## src/rtl/pe_pass_sched_pkg.sv

```systemverilog
// Shared types for the pass scheduler: datapath command word and scheduler state/config.
package PECfg;
  typedef struct packed {
    logic dval;
    logic start;
    logic reset;
    logic stall;
  } Inst;
endpackage

package PECtlCfg;
  localparam int NPASS_W_DEF = 8;
  localparam int NOUT_W_DEF  = 16;

  typedef enum logic [2:0] {
    IDLE  = 3'd0,
    START = 3'd1,
    RUN   = 3'd2,
    STALL = 3'd3,
    DRAIN = 3'd4
  } SchedState;
endpackage

```

## src/rtl/pe_pass_sched_sat_counter.sv

```systemverilog
// Saturating up-counter with synchronous clear; holds at all-ones instead of wrapping.
module sat_counter #(
  parameter int W = 16
) (
  input  logic         clk,
  input  logic         rst,
  input  logic         clr,
  input  logic         inc,
  output logic [W-1:0] count
);
  logic [W-1:0] count_q, count_d;

  always_comb begin
    count_d = count_q;
    if (clr) begin
      count_d = '0;
    end else if (inc && (count_q != '1)) begin
      count_d = count_q + 1'b1;
    end
  end

  always_ff @(posedge clk) begin
    if (rst) begin
      count_q <= '0;
    end else begin
      count_q <= count_d;
    end
  end

  assign count = count_q;
endmodule

```

## src/rtl/pe_pass_sched.sv

```systemverilog
// Multi-pass job scheduler for the PE datapath controller.
// Define PE_SCHED_PERF_EN to add the o_stall_cycles STALL-state counter.
module pe_pass_sched
  import PECfg::*;
  import PECtlCfg::*;
#(
  parameter int NPASS_W = NPASS_W_DEF,
  parameter int NOUT_W  = NOUT_W_DEF
) (
  input  logic               clk,
  input  logic               rst,
  input  logic               Cmd_rdy,
  output logic               Cmd_ack,
  input  logic [NPASS_W-1:0] i_npass,
  input  logic [NOUT_W-1:0]  i_nout,
  input  logic               i_MAIN_rdy,
  input  logic               i_MAIN_ack,
  input  logic               i_psum_full,
  input  logic               i_abort,
  output Inst                o_PEinst,
  output logic               Drain_rdy,
  input  logic               Drain_ack,
  output logic [NPASS_W-1:0] o_pass_idx,
  output logic               o_busy,
  output logic               o_done
`ifdef PE_SCHED_PERF_EN
  ,
  output logic [15:0]        o_stall_cycles
`endif
);
  localparam logic [NPASS_W-1:0] PASS_ONE = 1;

  SchedState          state_q, state_d;
  logic [NPASS_W-1:0] npass_q, npass_d;
  logic [NPASS_W-1:0] pass_idx_q, pass_idx_d;
  logic [NOUT_W-1:0]  nout_q, nout_d;
  logic [NOUT_W-1:0]  cnt_q, cnt_d;
  logic               done_q, done_d;
  Inst                inst_c;

  logic              main_hs;
  logic [NOUT_W:0]   cnt_sum;
  logic              pass_done;
  logic              last_pass;

  assign main_hs   = i_MAIN_rdy && i_MAIN_ack;
  // One extra bit so a wrapped count can never alias a small nout.
  assign cnt_sum   = {1'b0, cnt_q} + {{NOUT_W{1'b0}}, main_hs};
  assign pass_done = (nout_q == '0) || (cnt_sum == {1'b0, nout_q});
  assign last_pass = (pass_idx_q == (npass_q - PASS_ONE));

  always_comb begin
    state_d    = state_q;
    npass_d    = npass_q;
    nout_d     = nout_q;
    cnt_d      = cnt_q;
    pass_idx_d = pass_idx_q;
    done_d     = 1'b0;
    inst_c     = '0;

    case (state_q)
      IDLE: begin
        if (Cmd_rdy) begin
          if (i_npass == '0) begin
            done_d = 1'b1;
          end else begin
            npass_d    = i_npass;
            nout_d     = i_nout;
            pass_idx_d = '0;
            state_d    = START;
          end
        end
      end

      START: begin
        if (i_abort) begin
          inst_c.dval  = 1'b1;
          inst_c.reset = 1'b1;
          state_d      = IDLE;
        end else begin
          inst_c.dval  = 1'b1;
          inst_c.start = 1'b1;
          cnt_d        = '0;
          state_d      = RUN;
        end
      end

      RUN, STALL: begin
        if (main_hs) cnt_d = cnt_sum[NOUT_W-1:0];
        // Abort beats completion, completion beats stall/unstall.
        if (i_abort) begin
          inst_c.dval  = 1'b1;
          inst_c.reset = 1'b1;
          state_d      = IDLE;
        end else if (pass_done) begin
          inst_c.dval  = 1'b1;
          inst_c.reset = 1'b1;
          state_d      = DRAIN;
        end else if ((state_q == RUN) && i_psum_full) begin
          inst_c.dval  = 1'b1;
          inst_c.stall = 1'b1;
          state_d      = STALL;
        end else if ((state_q == STALL) && !i_psum_full) begin
          inst_c.dval  = 1'b1;
          state_d      = RUN;
        end
      end

      DRAIN: begin
        if (i_abort) begin
          inst_c.dval  = 1'b1;
          inst_c.reset = 1'b1;
          state_d      = IDLE;
        end else if (Drain_ack) begin
          if (last_pass) begin
            done_d  = 1'b1;
            state_d = IDLE;
          end else begin
            pass_idx_d = pass_idx_q + PASS_ONE;
            state_d    = START;
          end
        end
      end

      default: state_d = IDLE;
    endcase
  end

  always_ff @(posedge clk) begin
    if (rst) begin
      state_q    <= IDLE;
      npass_q    <= '0;
      nout_q     <= '0;
      cnt_q      <= '0;
      pass_idx_q <= '0;
      done_q     <= 1'b0;
    end else begin
      state_q    <= state_d;
      npass_q    <= npass_d;
      nout_q     <= nout_d;
      cnt_q      <= cnt_d;
      pass_idx_q <= pass_idx_d;
      done_q     <= done_d;
    end
  end

  // A reset mid-job must not leak an abort-style reset command to the datapath.
  assign o_PEinst   = rst ? '0 : inst_c;
  assign Cmd_ack    = (state_q == IDLE);
  assign Drain_rdy  = (state_q == DRAIN);
  assign o_busy     = (state_q != IDLE);
  assign o_pass_idx = pass_idx_q;
  assign o_done     = done_q;

`ifdef PE_SCHED_PERF_EN
  sat_counter #(.W(16)) u_stall_cnt (
    .clk   (clk),
    .rst   (rst),
    .clr   (Cmd_rdy && (state_q == IDLE)),
    .inc   (state_q == STALL),
    .count (o_stall_cycles)
  );
`endif
endmodule

```

## config.mk

```make
export PLATFORM = ihp-sg13g2
export DESIGN_NAME = pe_pass_sched
export DESIGN_NICKNAME = d
export VERILOG_FILES = /design/src/rtl/pe_pass_sched_pkg.sv /design/src/rtl/pe_pass_sched_sat_counter.sv /design/src/rtl/pe_pass_sched.sv
export SDC_FILE = /design/constraint.sdc
export NUM_CORES = 1
export LEC_CHECK = 0
export BUFFER_PORTS_ARGS = -buffer_cell sg13g2_buf_1
export CAP_MARGIN = 20
export CORE_ASPECT_RATIO = 0.6
export CORE_MARGIN = 24
export CORE_UTILIZATION = 61
export CTS_BUF_LIST = sg13g2_buf_8
export DETAILED_ROUTE_END_ITERATION = 6
export GPL_TIMING_DRIVEN = 0
export MAX_ROUTING_LAYER = Metal4
export PLACE_DENSITY = 0.84
export SYNTH_ARGS = -nofsm -noshare
export SYNTH_HDL_FRONTEND = slang
export SYNTH_HIERARCHICAL = 1
export SYNTH_SLANG_ARGS = --single-unit
```

## constraint.sdc

```tcl
create_clock -name clk -period 4.3 [get_ports clk]
set_clock_uncertainty 0.05 [all_clocks]
set_input_delay 1.29 -clock clk [delete_from_list [all_inputs] [get_ports clk]]
set_output_delay 1.29 -clock clk [all_outputs]
set_load 0.05 [all_outputs]
```

# == After elaboration in Yosys (flattened, before gate mapping) ==
# Cells that the tools add are included.
# classes
n_reduce_logical,17
n_addsub,3
mux,42
bitwise,1
eq_ne,15
# op_table
operator,count
2-to-1 mux 8 bit,5
2-to-1 mux 16 bit,2
one-hot mux 16 bit (2 select lines),1
2-to-1 mux 3 bit,8
2-to-1 mux 1 bit,19
adder 16 x 1 -> 17 bit,1
equality test 17 x 16 -> 1 bit,1
zero test 16 bit,1
one-hot mux 8 bit (2 select lines),1
!= test 2 bit (second input constant),6
one-hot mux 3 bit (4 select lines),1
adder 8 x 1 -> 8 bit (second input constant),1
equality test 8 bit,1
zero test 8 bit,1
subtractor 8 x 1 -> 8 bit (second input constant),1
equality test 3 x 2 -> 1 bit (second input constant),2
AND reduction 3 bit,2
AND reduction 6 bit,1
!= test 5 bit (second input constant),1
2-to-1 mux 4 bit,1
one-hot mux 1 bit (2 select lines),2
AND reduction 4 bit,1
nonzero test 2 bit,2
OR reduction 2 bit,2
12 further kinds,14
# totals
reg_bits,52
input_bits,32

# == Logic depth before layout (Yosys ltp) ==
# Gate-level depths: netlist (run 1).
# depth
ltp_word,8
mapped_depth,11
mapped_depth_nobuf,8

# == Worst setup path before layout (run 1) ==
# No wires, ideal clock.
# synth_path
path_kind,input port to output port
from,input port i_MAIN_ack
to,output port o_PEinst[1] in the netlist's numbering
arrival_time_ns,2.905
path_slack_ns,0.055
path_stages,8
path_cell_list,and4_1 buf_2 nand4_1 mux2_1 or4_1 nor4_2 nand3_1 a221oi_1
# synth_rtl
item,line,source
from (decl),pe_pass_sched.sv:17,"input logic i_MAIN_ack,"
to (decl),pe_pass_sched.sv:20,"output Inst o_PEinst,"

==> summary.json, run 1 <==
{
  "clocking": {
    "htreeDepth": 3,
    "cts-root-buf": "sg13g2_buf_8",
    "worstSkewPairLatency_ps": 180,
    "clock_transition_at_the_registers_of_the_reported_paths_ps": 30,
    "cts_made_buffers": 9,
    "number_of_buffers_on_the_longest_clock_path": 2,
    "cts_hold_bufs": 0,
    "clock_sinks": 52,
    "cts_tree": "done"
  },
  "power_and_ir_drop": {
    "vdd.ir_drop.worst_mv": 6.21,
    "power_mw": 1.15,
    "power.density_mw_per_mm2": 141,
    "static_leakage_nw": 174
  },
  "yosys": {
    "post_synthesis_cells": 484,
    "synth_sequential_area_ratio_pct": 37.9,
    "number_of_synthesis_warnings": 3,
    "ys_seq_elements": 52,
    "synth_area_sq_mm": 0.00672,
    "yosys.cell_types.count": 33,
    "post_synth.cell_area_avg_sq_um": 13.9
  },
  "floorplan": {
    "well_tap_count": 0,
    "top_level_ports": 48,
    "floorplan.initialDensity_pct": 65.7,
    "die_width_microns": 184,
    "floorplan.core_area_sq_mm": 0.0102,
    "dieHeight_microns": 129,
    "row_count": 20,
    "die-area_sq_mm": 0.0237
  },
  "place": {
    "port_buffers": 46,
    "post-dp-hpwl_microns": 12200,
    "place_area_sq_mm": 0.00755,
    "final_weighted_congestion_in_routability_driven_placement": 0.647,
    "pre_cts_ws_ps": -302,
    "placedCellCount": 598
  },
  "detailed_routing": {
    "via_per_inst": 6.18,
    "wl_per_cell_microns": 24.8,
    "postRouteAntennaNets": 0,
    "detailedRoute.firstPassIterationCount": 4,
    "post-route-drc-count": 0,
    "highest_metal_layer_with_signal_wires": "Metal4",
    "drt_first_iter_violations": 282,
    "metal4WireLength_microns": 1030,
    "wl_metal3_microns": 8180,
    "route.vias.total": 3993,
    "routed_wl_microns": 16000,
    "detail_route.wirelength.metal2_microns": 6790
  },
  "finish": {
    "antenna_cells": 0,
    "final_cells": 646,
    "finalInstanceArea_sq_mm": 0.00815,
    "layout.core_utilization_pct": 79.6,
    "nNetsFinal": 676,
    "synthToLayoutAreaGrowth_pct": 21.2,
    "fraction_of_layout_instances_using_a_drive_strength_above_1_pct": 5.42,
    "fillerInstances": 446
  },
  "sta": {
    "maxSlewHeadroom_pct": 87.6,
    "tightest_slew_ps": 310,
    "period_needed_ps": 4340,
    "timing.hold.ws_ps": 268,
    "fanout_violations": 0,
    "max_clock_freq_mhz": 230,
    "finalMaxSlewViolations": 0,
    "final-hold-violation-count": 0,
    "final_setup_viols": 2,
    "setup_slack_ps": -40.2,
    "totalNegativeSetupSlack_ps": -69.6,
    "min_period_over_period_pct": 101,
    "rsz_0062_raised_after_global_routing": "true"
  },
  "grt": {
    "first_global_vias": 3966,
    "globalRouteOverflowTotal": 0,
    "maximum_number_of_pins_on_one_net_before_global_route_repair": 9,
    "total_routing_usage_gr_pct": 13.0,
    "grt_first_pass_wirelength_microns": 25000,
    "grt_antenna_before_repair": 0
  },
  "setup_path": {
    "critPathArrivalTime_ps": 3000,
    "crit_path_max_fanout": 7,
    "critical_path.startpoint_type": "input port",
    "setup.worst_path.end_class": "output pin",
    "critPathKind": "in2out",
    "critical_path_required_ps": 2960
  },
  "run_status": {
    "run_status": "complete, but fails checks",
    "failed_checks": "negative setup slack"
  },
  "worst_hold_path": {
    "hold_path.class": "reg2reg"
  },
  "job": {
    "drv.max_cap_violation_count": 0
  }
}
[repair_timing]
| action | in CTS | in global routing |
|---|---|---|
| setup endpoints to repair | 3 | 4 |
| resized for setup | 7 | 8 |
| setup buffers | 36 | 8 |
| pin swaps | 8 | 11 |
[routing by layer]
layer | GRT usage [%] | up-vias
Metal1 | - | 1990
Metal3 | 16.7 | 221
Metal4 | 0.649 | 0
Metal2 | 20.2 | 1782
Metal5 | - | -
[final timing paths]
kind,from,end,slack [ps],cells after the start
hold reg to reg,npass_q[6],npass_q[6],270,2
hold / removal,npass_q[6],npass_q[6],270,2
setup / recovery,i_MAIN_ack,o_PEinst[3],-40,12
setup reg to reg,cnt_q[5],state_q[1],790,30
[report_power, final]
part	switching, mW	internal (mW)
Clock	0.121	0.157
Sequential	0.0144	0.679
Combinational	0.105	0.0684
[logic make-up (layout without fill, tap and decap cells)]
family / Yosys count / count (layout) / share of synthesized area, %
buf+inv: 60 / 171 / 8.07
other cells: 1 / 52 / 0.108
simple gates: 231 / 231 / 31.2
xor+xnor: 19 / 19 / 4.10
compound gates: 113 / 113 / 16.4
flops: 52 / 52 / 37.9
mux: 8 / 8 / 2.16
[area by class of cell]
type	instances	area, sq um	area share, %
flip-flops and latches	52	2550	31.3
inverters	17	92.5	1.14
multi-input cells	371	3640	44.7
plain buffers	42	441	5.41
clock inverters	4	21.8	0.267
clock buffers	9	212	2.61
tie cells	52	377	4.63
repair buffers	99	813	9.98
[cells in the mapped netlist]
| cell | number | area, sq um |
|---|---|---|
| sg13g2_tiehi | 1 | 7.26 |
| sg13g2_buf_2 | 6 | 54.4 |
| sg13g2_or4_1 | 6 | 87.1 |
| sg13g2_nor3_1 | 16 | 145 |
| sg13g2_buf_4 | 1 | 14.5 |
| sg13g2_nand4_1 | 16 | 174 |
| sg13g2_nand2b_1 | 14 | 127 |
| sg13g2_and3_1 | 3 | 38.1 |
| sg13g2_buf_8 | 5 | 118 |
| sg13g2_buf_1 | 30 | 218 |
| sg13g2_mux2_1 | 8 | 145 |
| sg13g2_xor2_1 | 6 | 87.1 |
| sg13g2_or3_1 | 5 | 63.5 |
| sg13g2_a21oi_1 | 66 | 599 |
| sg13g2_nand3b_1 | 10 | 127 |
| sg13g2_and2_1 | 17 | 154 |
| sg13g2_nor2_1 | 37 | 269 |
| sg13g2_and4_1 | 2 | 29.0 |
| sg13g2_o21ai_1 | 26 | 236 |
| sg13g2_nand2_1 | 66 | 479 |
| sg13g2_a21o_1 | 8 | 102 |
| sg13g2_dfrbpq_1 | 52 | 2550 |
| sg13g2_nor2b_1 | 5 | 45.4 |
| sg13g2_xnor2_1 | 13 | 189 |
| sg13g2_a22oi_1 | 6 | 65.1 |
| sg13g2_nand3_1 | 18 | 163 |
| sg13g2_a221oi_1 | 7 | 102 |
| sg13g2_nor4_1 | 7 | 76.2 |
| sg13g2_inv_1 | 17 | 92.5 |
| sg13g2_nor4_2 | 3 | 65.3 |
| sg13g2_nand2_2 | 1 | 10.9 |
| sg13g2_or2_1 | 5 | 45.4 |
| sg13g2_buf_16 | 1 | 45.4 |
[flip-flops by register name (all words and copies together) (netlist names)]
signal      count
cnt_q          16
nout_q         16
npass_q         8
o_pass_idx      8
state_q         3
o_done          1
[critical path, cell delays in order]
cell	delay, ps
sg13g2_buf_16	50
sg13g2_nand4_1	190
sg13g2_buf_4	140
sg13g2_buf_8	80
sg13g2_or3_1	160
sg13g2_and2_1	90
sg13g2_or4_1	210
sg13g2_nor4_2	160
sg13g2_nand3_1	140
sg13g2_buf_4	120
sg13g2_a221oi_1	180
sg13g2_buf_4	190
[layout by cell type (no fill, tap or decap)]
cell	instances
sg13g2_nand2_2	1
sg13g2_and3_1	3
sg13g2_or2_1	5
sg13g2_or3_1	5
sg13g2_and4_1	1
sg13g2_nand2_1	66
sg13g2_nor3_1	16
sg13g2_nor2_1	37
sg13g2_tiehi	52
sg13g2_buf_8	16
sg13g2_xor2_1	6
sg13g2_buf_16	2
sg13g2_a22oi_1	6
sg13g2_mux2_1	8
sg13g2_xnor2_1	13
sg13g2_nand4_1	16
sg13g2_o21ai_1	26
sg13g2_a21oi_1	65
sg13g2_nand2b_1	14
sg13g2_buf_1	122
sg13g2_or4_1	6
sg13g2_nor2b_1	5
sg13g2_nand3b_1	10
sg13g2_a21o_1	8
sg13g2_nand3_1	18
sg13g2_inv_1	21
sg13g2_buf_4	4
sg13g2_and4_2	1
sg13g2_nor4_2	4
sg13g2_dfrbpq_1	52
sg13g2_buf_2	6
sg13g2_nor4_1	6
sg13g2_and2_1	17
sg13g2_a221oi_1	7
sg13g2_a21oi_2	1
(Power assumes the default switching activity.)
==> run 2, diff against run 1 <==
CELL_PAD_IN_SITES_DETAIL_PLACEMENT = 0   (was unset)
CELL_PAD_IN_SITES_GLOBAL_PLACEMENT = 2   (was unset)
CORE_UTILIZATION = 38   (was 61)
PLACE_DENSITY = unset   (was 0.84)
PLACE_DENSITY_LB_ADDON = 0.1   (was unset)
SETUP_SLACK_MARGIN = 0.15   (was unset)
==> run 2 against run 1 <==
The run now ends clean. Sequential cell count stayed put. Sequential share of layout area is 0.15 points higher. Global-route usage is 3.3 points lower. Non-clock buffer count is 14 lower. Final cell count is 2.2% lower. Routed wire length is 2.7% higher. Combinational power is 7% lower. Core utilization is 31 points lower. Worst hold slack worse by 3.7 ps. Largest cell class unchanged.
==> summary.json, run 2 (synthesis results as in run 1) <==
{
  "run_status": {
    "run_status": "finished clean"
  },
  "setup_path": {
    "critical-path-slowest-cell": "sg13g2_nor4_2",
    "setup.worst_path.end_class": "output pin",
    "critPathBufInv": 4,
    "critical_path_required_ps": 2960,
    "r2r_cells": 13,
    "critPathKind": "in2out",
    "critPathArrivalTime_ps": 2940,
    "r2r_start": "cnt_q[5]",
    "path_delay_family": "simple AND/OR/NAND/NOR gates",
    "ff2ff_setup_slack_ps": 2030,
    "crit_path_max_fanout": 4,
    "worst_path_largest_cell_delay_ps": 240,
    "crit_path_cell_trace": "buf_16, nand4_1, buf_2, nor4_2, and4_1, nor3_2, nor4_2, nand3_1, buf_4, a221oi_1, buf_4",
    "rr_endpoint": "state_q[0]",
    "critical_path.startpoint_type": "input port"
  },
  "floorplan": {
    "floorplan.initialDensity_pct": 39.9,
    "dieHeight_microns": 151,
    "floorplan.core_area_sq_mm": 0.0168,
    "die-area_sq_mm": 0.0332,
    "row_count": 26,
    "top_level_ports": 48,
    "die_width_microns": 220,
    "well_tap_count": 0
  },
  "place": {
    "port_buffers": 46,
    "post-dp-hpwl_microns": 13100,
    "final_weighted_congestion_in_routability_driven_placement": 0.639,
    "placedCellCount": 598
  },
  "finish": {
    "final_cells": 632,
    "antenna_cells": 0,
    "fillerInstances": 1073,
    "synthToLayoutAreaGrowth_pct": 20.6,
    "reg.largest.list": "cnt_q (16), nout_q (16)",
    "most_frequent_standard_cell_in_the_layout_excluding_fill_and_tap_cells": "sg13g2_buf_1",
    "nNetsFinal": 662,
    "final_cell_mix": "102 x sg13g2_buf_1, 66 x sg13g2_nand2_1, 65 x sg13g2_a21oi_1",
    "fraction_of_layout_instances_using_a_drive_strength_above_1_pct": 6.80
  },
  "sta": {
    "finalMaxSlewViolations": 0,
    "period_needed_ps": 4280,
    "timing.hold.ws_ps": 264,
    "maxSlewHeadroom_pct": 85.9,
    "tightest_slew_ps": 354,
    "final-hold-violation-count": 0,
    "max_clock_freq_mhz": 234,
    "final_setup_viols": 0,
    "rsz_0062_raised_after_global_routing": "true",
    "min_period_over_period_pct": 99.5,
    "fanout_violations": 0
  },
  "detailed_routing": {
    "route.vias.total": 3677,
    "drt_first_iter_violations": 234,
    "via_per_inst": 5.82,
    "wl_per_cell_microns": 26.0,
    "routed_wl_microns": 16400,
    "postRouteAntennaNets": 0,
    "detailedRoute.firstPassIterationCount": 4,
    "post-route-drc-count": 0
  },
  "power_and_ir_drop": {
    "static_leakage_nw": 567,
    "power.density_mw_per_mm2": 141,
    "vdd.ir_drop.worst_mv": 1.64,
    "power_mw": 1.15
  },
  "grt": {
    "grt_antenna_before_repair": 0,
    "grt_first_pass_wirelength_microns": 25600,
    "first_global_vias": 3932,
    "globalRouteOverflowTotal": 0,
    "maximum_number_of_pins_on_one_net_before_global_route_repair": 9,
    "total_routing_usage_gr_pct": 9.66
  },
  "clocking": {
    "cts_tree": "done",
    "cts-root-buf": "sg13g2_buf_8",
    "number_of_buffers_on_the_longest_clock_path": 2,
    "cts_hold_bufs": 0,
    "clock_sinks": 52,
    "worstSkewPairLatency_ps": 190,
    "cts_made_buffers": 9,
    "htreeDepth": 3,
    "clock_transition_at_the_registers_of_the_reported_paths_ps": 30
  },
  "worst_hold_path": {
    "hold_path.startpoint": "npass_q[6]",
    "worst_hold_path.num_cells": 2,
    "hold_path.class": "reg2reg",
    "min_to": "npass_q[6]"
  },
  "job": {
    "drv.max_cap_violation_count": 0
  }
}
-- run 2: cell types whose count changed in the layout (fill, tap and decap cells not counted) --
cell	delta
sg13g2_buf_1	-20
sg13g2_buf_2	+4
sg13g2_and3_1	-1
sg13g2_and3_2	+1
sg13g2_and4_1	+1
sg13g2_and4_2	-1
sg13g2_buf_16	+1
sg13g2_buf_4	+1
sg13g2_nor2_1	-1
sg13g2_nor2_2	+1
sg13g2_nor3_1	-1
sg13g2_nor3_2	+1
-- run 2: per-layer routing --
| metal | GRT usage [%] | routed length [microns] | share of wire, % | vias up |
|---|---|---|---|---|
| Metal2 | 13.3 | 6710 | 41 | 1659 |
| Metal1 | - | - | - | 1964 |
| Metal4 | 0 | 241 | 1.5 | 0 |
| Metal3 | 14.2 | 9470 | 58 | 54 |
| Metal5 | - | 0 | 0 | - |
-- run 2: power by group --
part | internal [mW] | switching, mW
Sequential | 0.678 | 0.0147
Combinational | 0.0655 | 0.0964
Clock | 0.157 | 0.134
Total | 0.901 | 0.245
-- run 2: how the worst max path moves through the flow --
stage | startpoint | slack [ps] | cells after the start | endpoint
after floorplan | i_MAIN_ack | 70 | 8 | o_PEinst[1]
after global placement | i_MAIN_ack | -320 | 10 | o_PEinst[1]
after detailed placement | i_MAIN_ack | -450 | 11 | o_PEinst[1]
after CTS | i_MAIN_rdy | -10 | 11 | o_PEinst[1]
after global routing | i_MAIN_ack | -80 | 11 | o_PEinst[3]
final | i_MAIN_ack | 20 | 11 | o_PEinst[1]
-- run 2: timing repair --
item | 4_1_cts | 5_1_grt
gates resized for setup | 15 | 9
pin swaps | 8 | 12
setup endpoints to repair | 3 | 3
setup buffers | 14 | 7
-- run 2: per-stage QoR --
step                TNS, ps  util (%)  setup WS (ps)  instance area, sq um
global placement       -664      44.1           -322                  7420
floorplan                 0         -           68.1                  7090
CTS                   -12.4      47.5          -12.4                  8000
global route           -161      48.1          -81.7                  8110
finish                    0      48.1           21.2                  8110
detailed placement    -1070      44.8           -449                  7550
-- run 2: layout make-up --
| type | count | area, sq um | share of cell area [%] |
|---|---|---|---|
| multi-input combinational | 371 | 3650 | 45.0 |
| sequential | 52 | 2550 | 31.4 |
| clock buffer | 9 | 212 | 2.62 |
| inverter | 17 | 92.5 | 1.14 |
| buffer | 43 | 450 | 5.55 |
| timing repair buffer | 84 | 755 | 9.31 |
| clock inverter | 4 | 21.8 | 0.269 |
| tie | 52 | 377 | 4.66 |
-- run 2: worst min-delay path: stages (launching register included) --
cell,delay [ps]
sg13g2_dfrbpq_1,180
sg13g2_nand2_1,40
sg13g2_a21oi_1,50
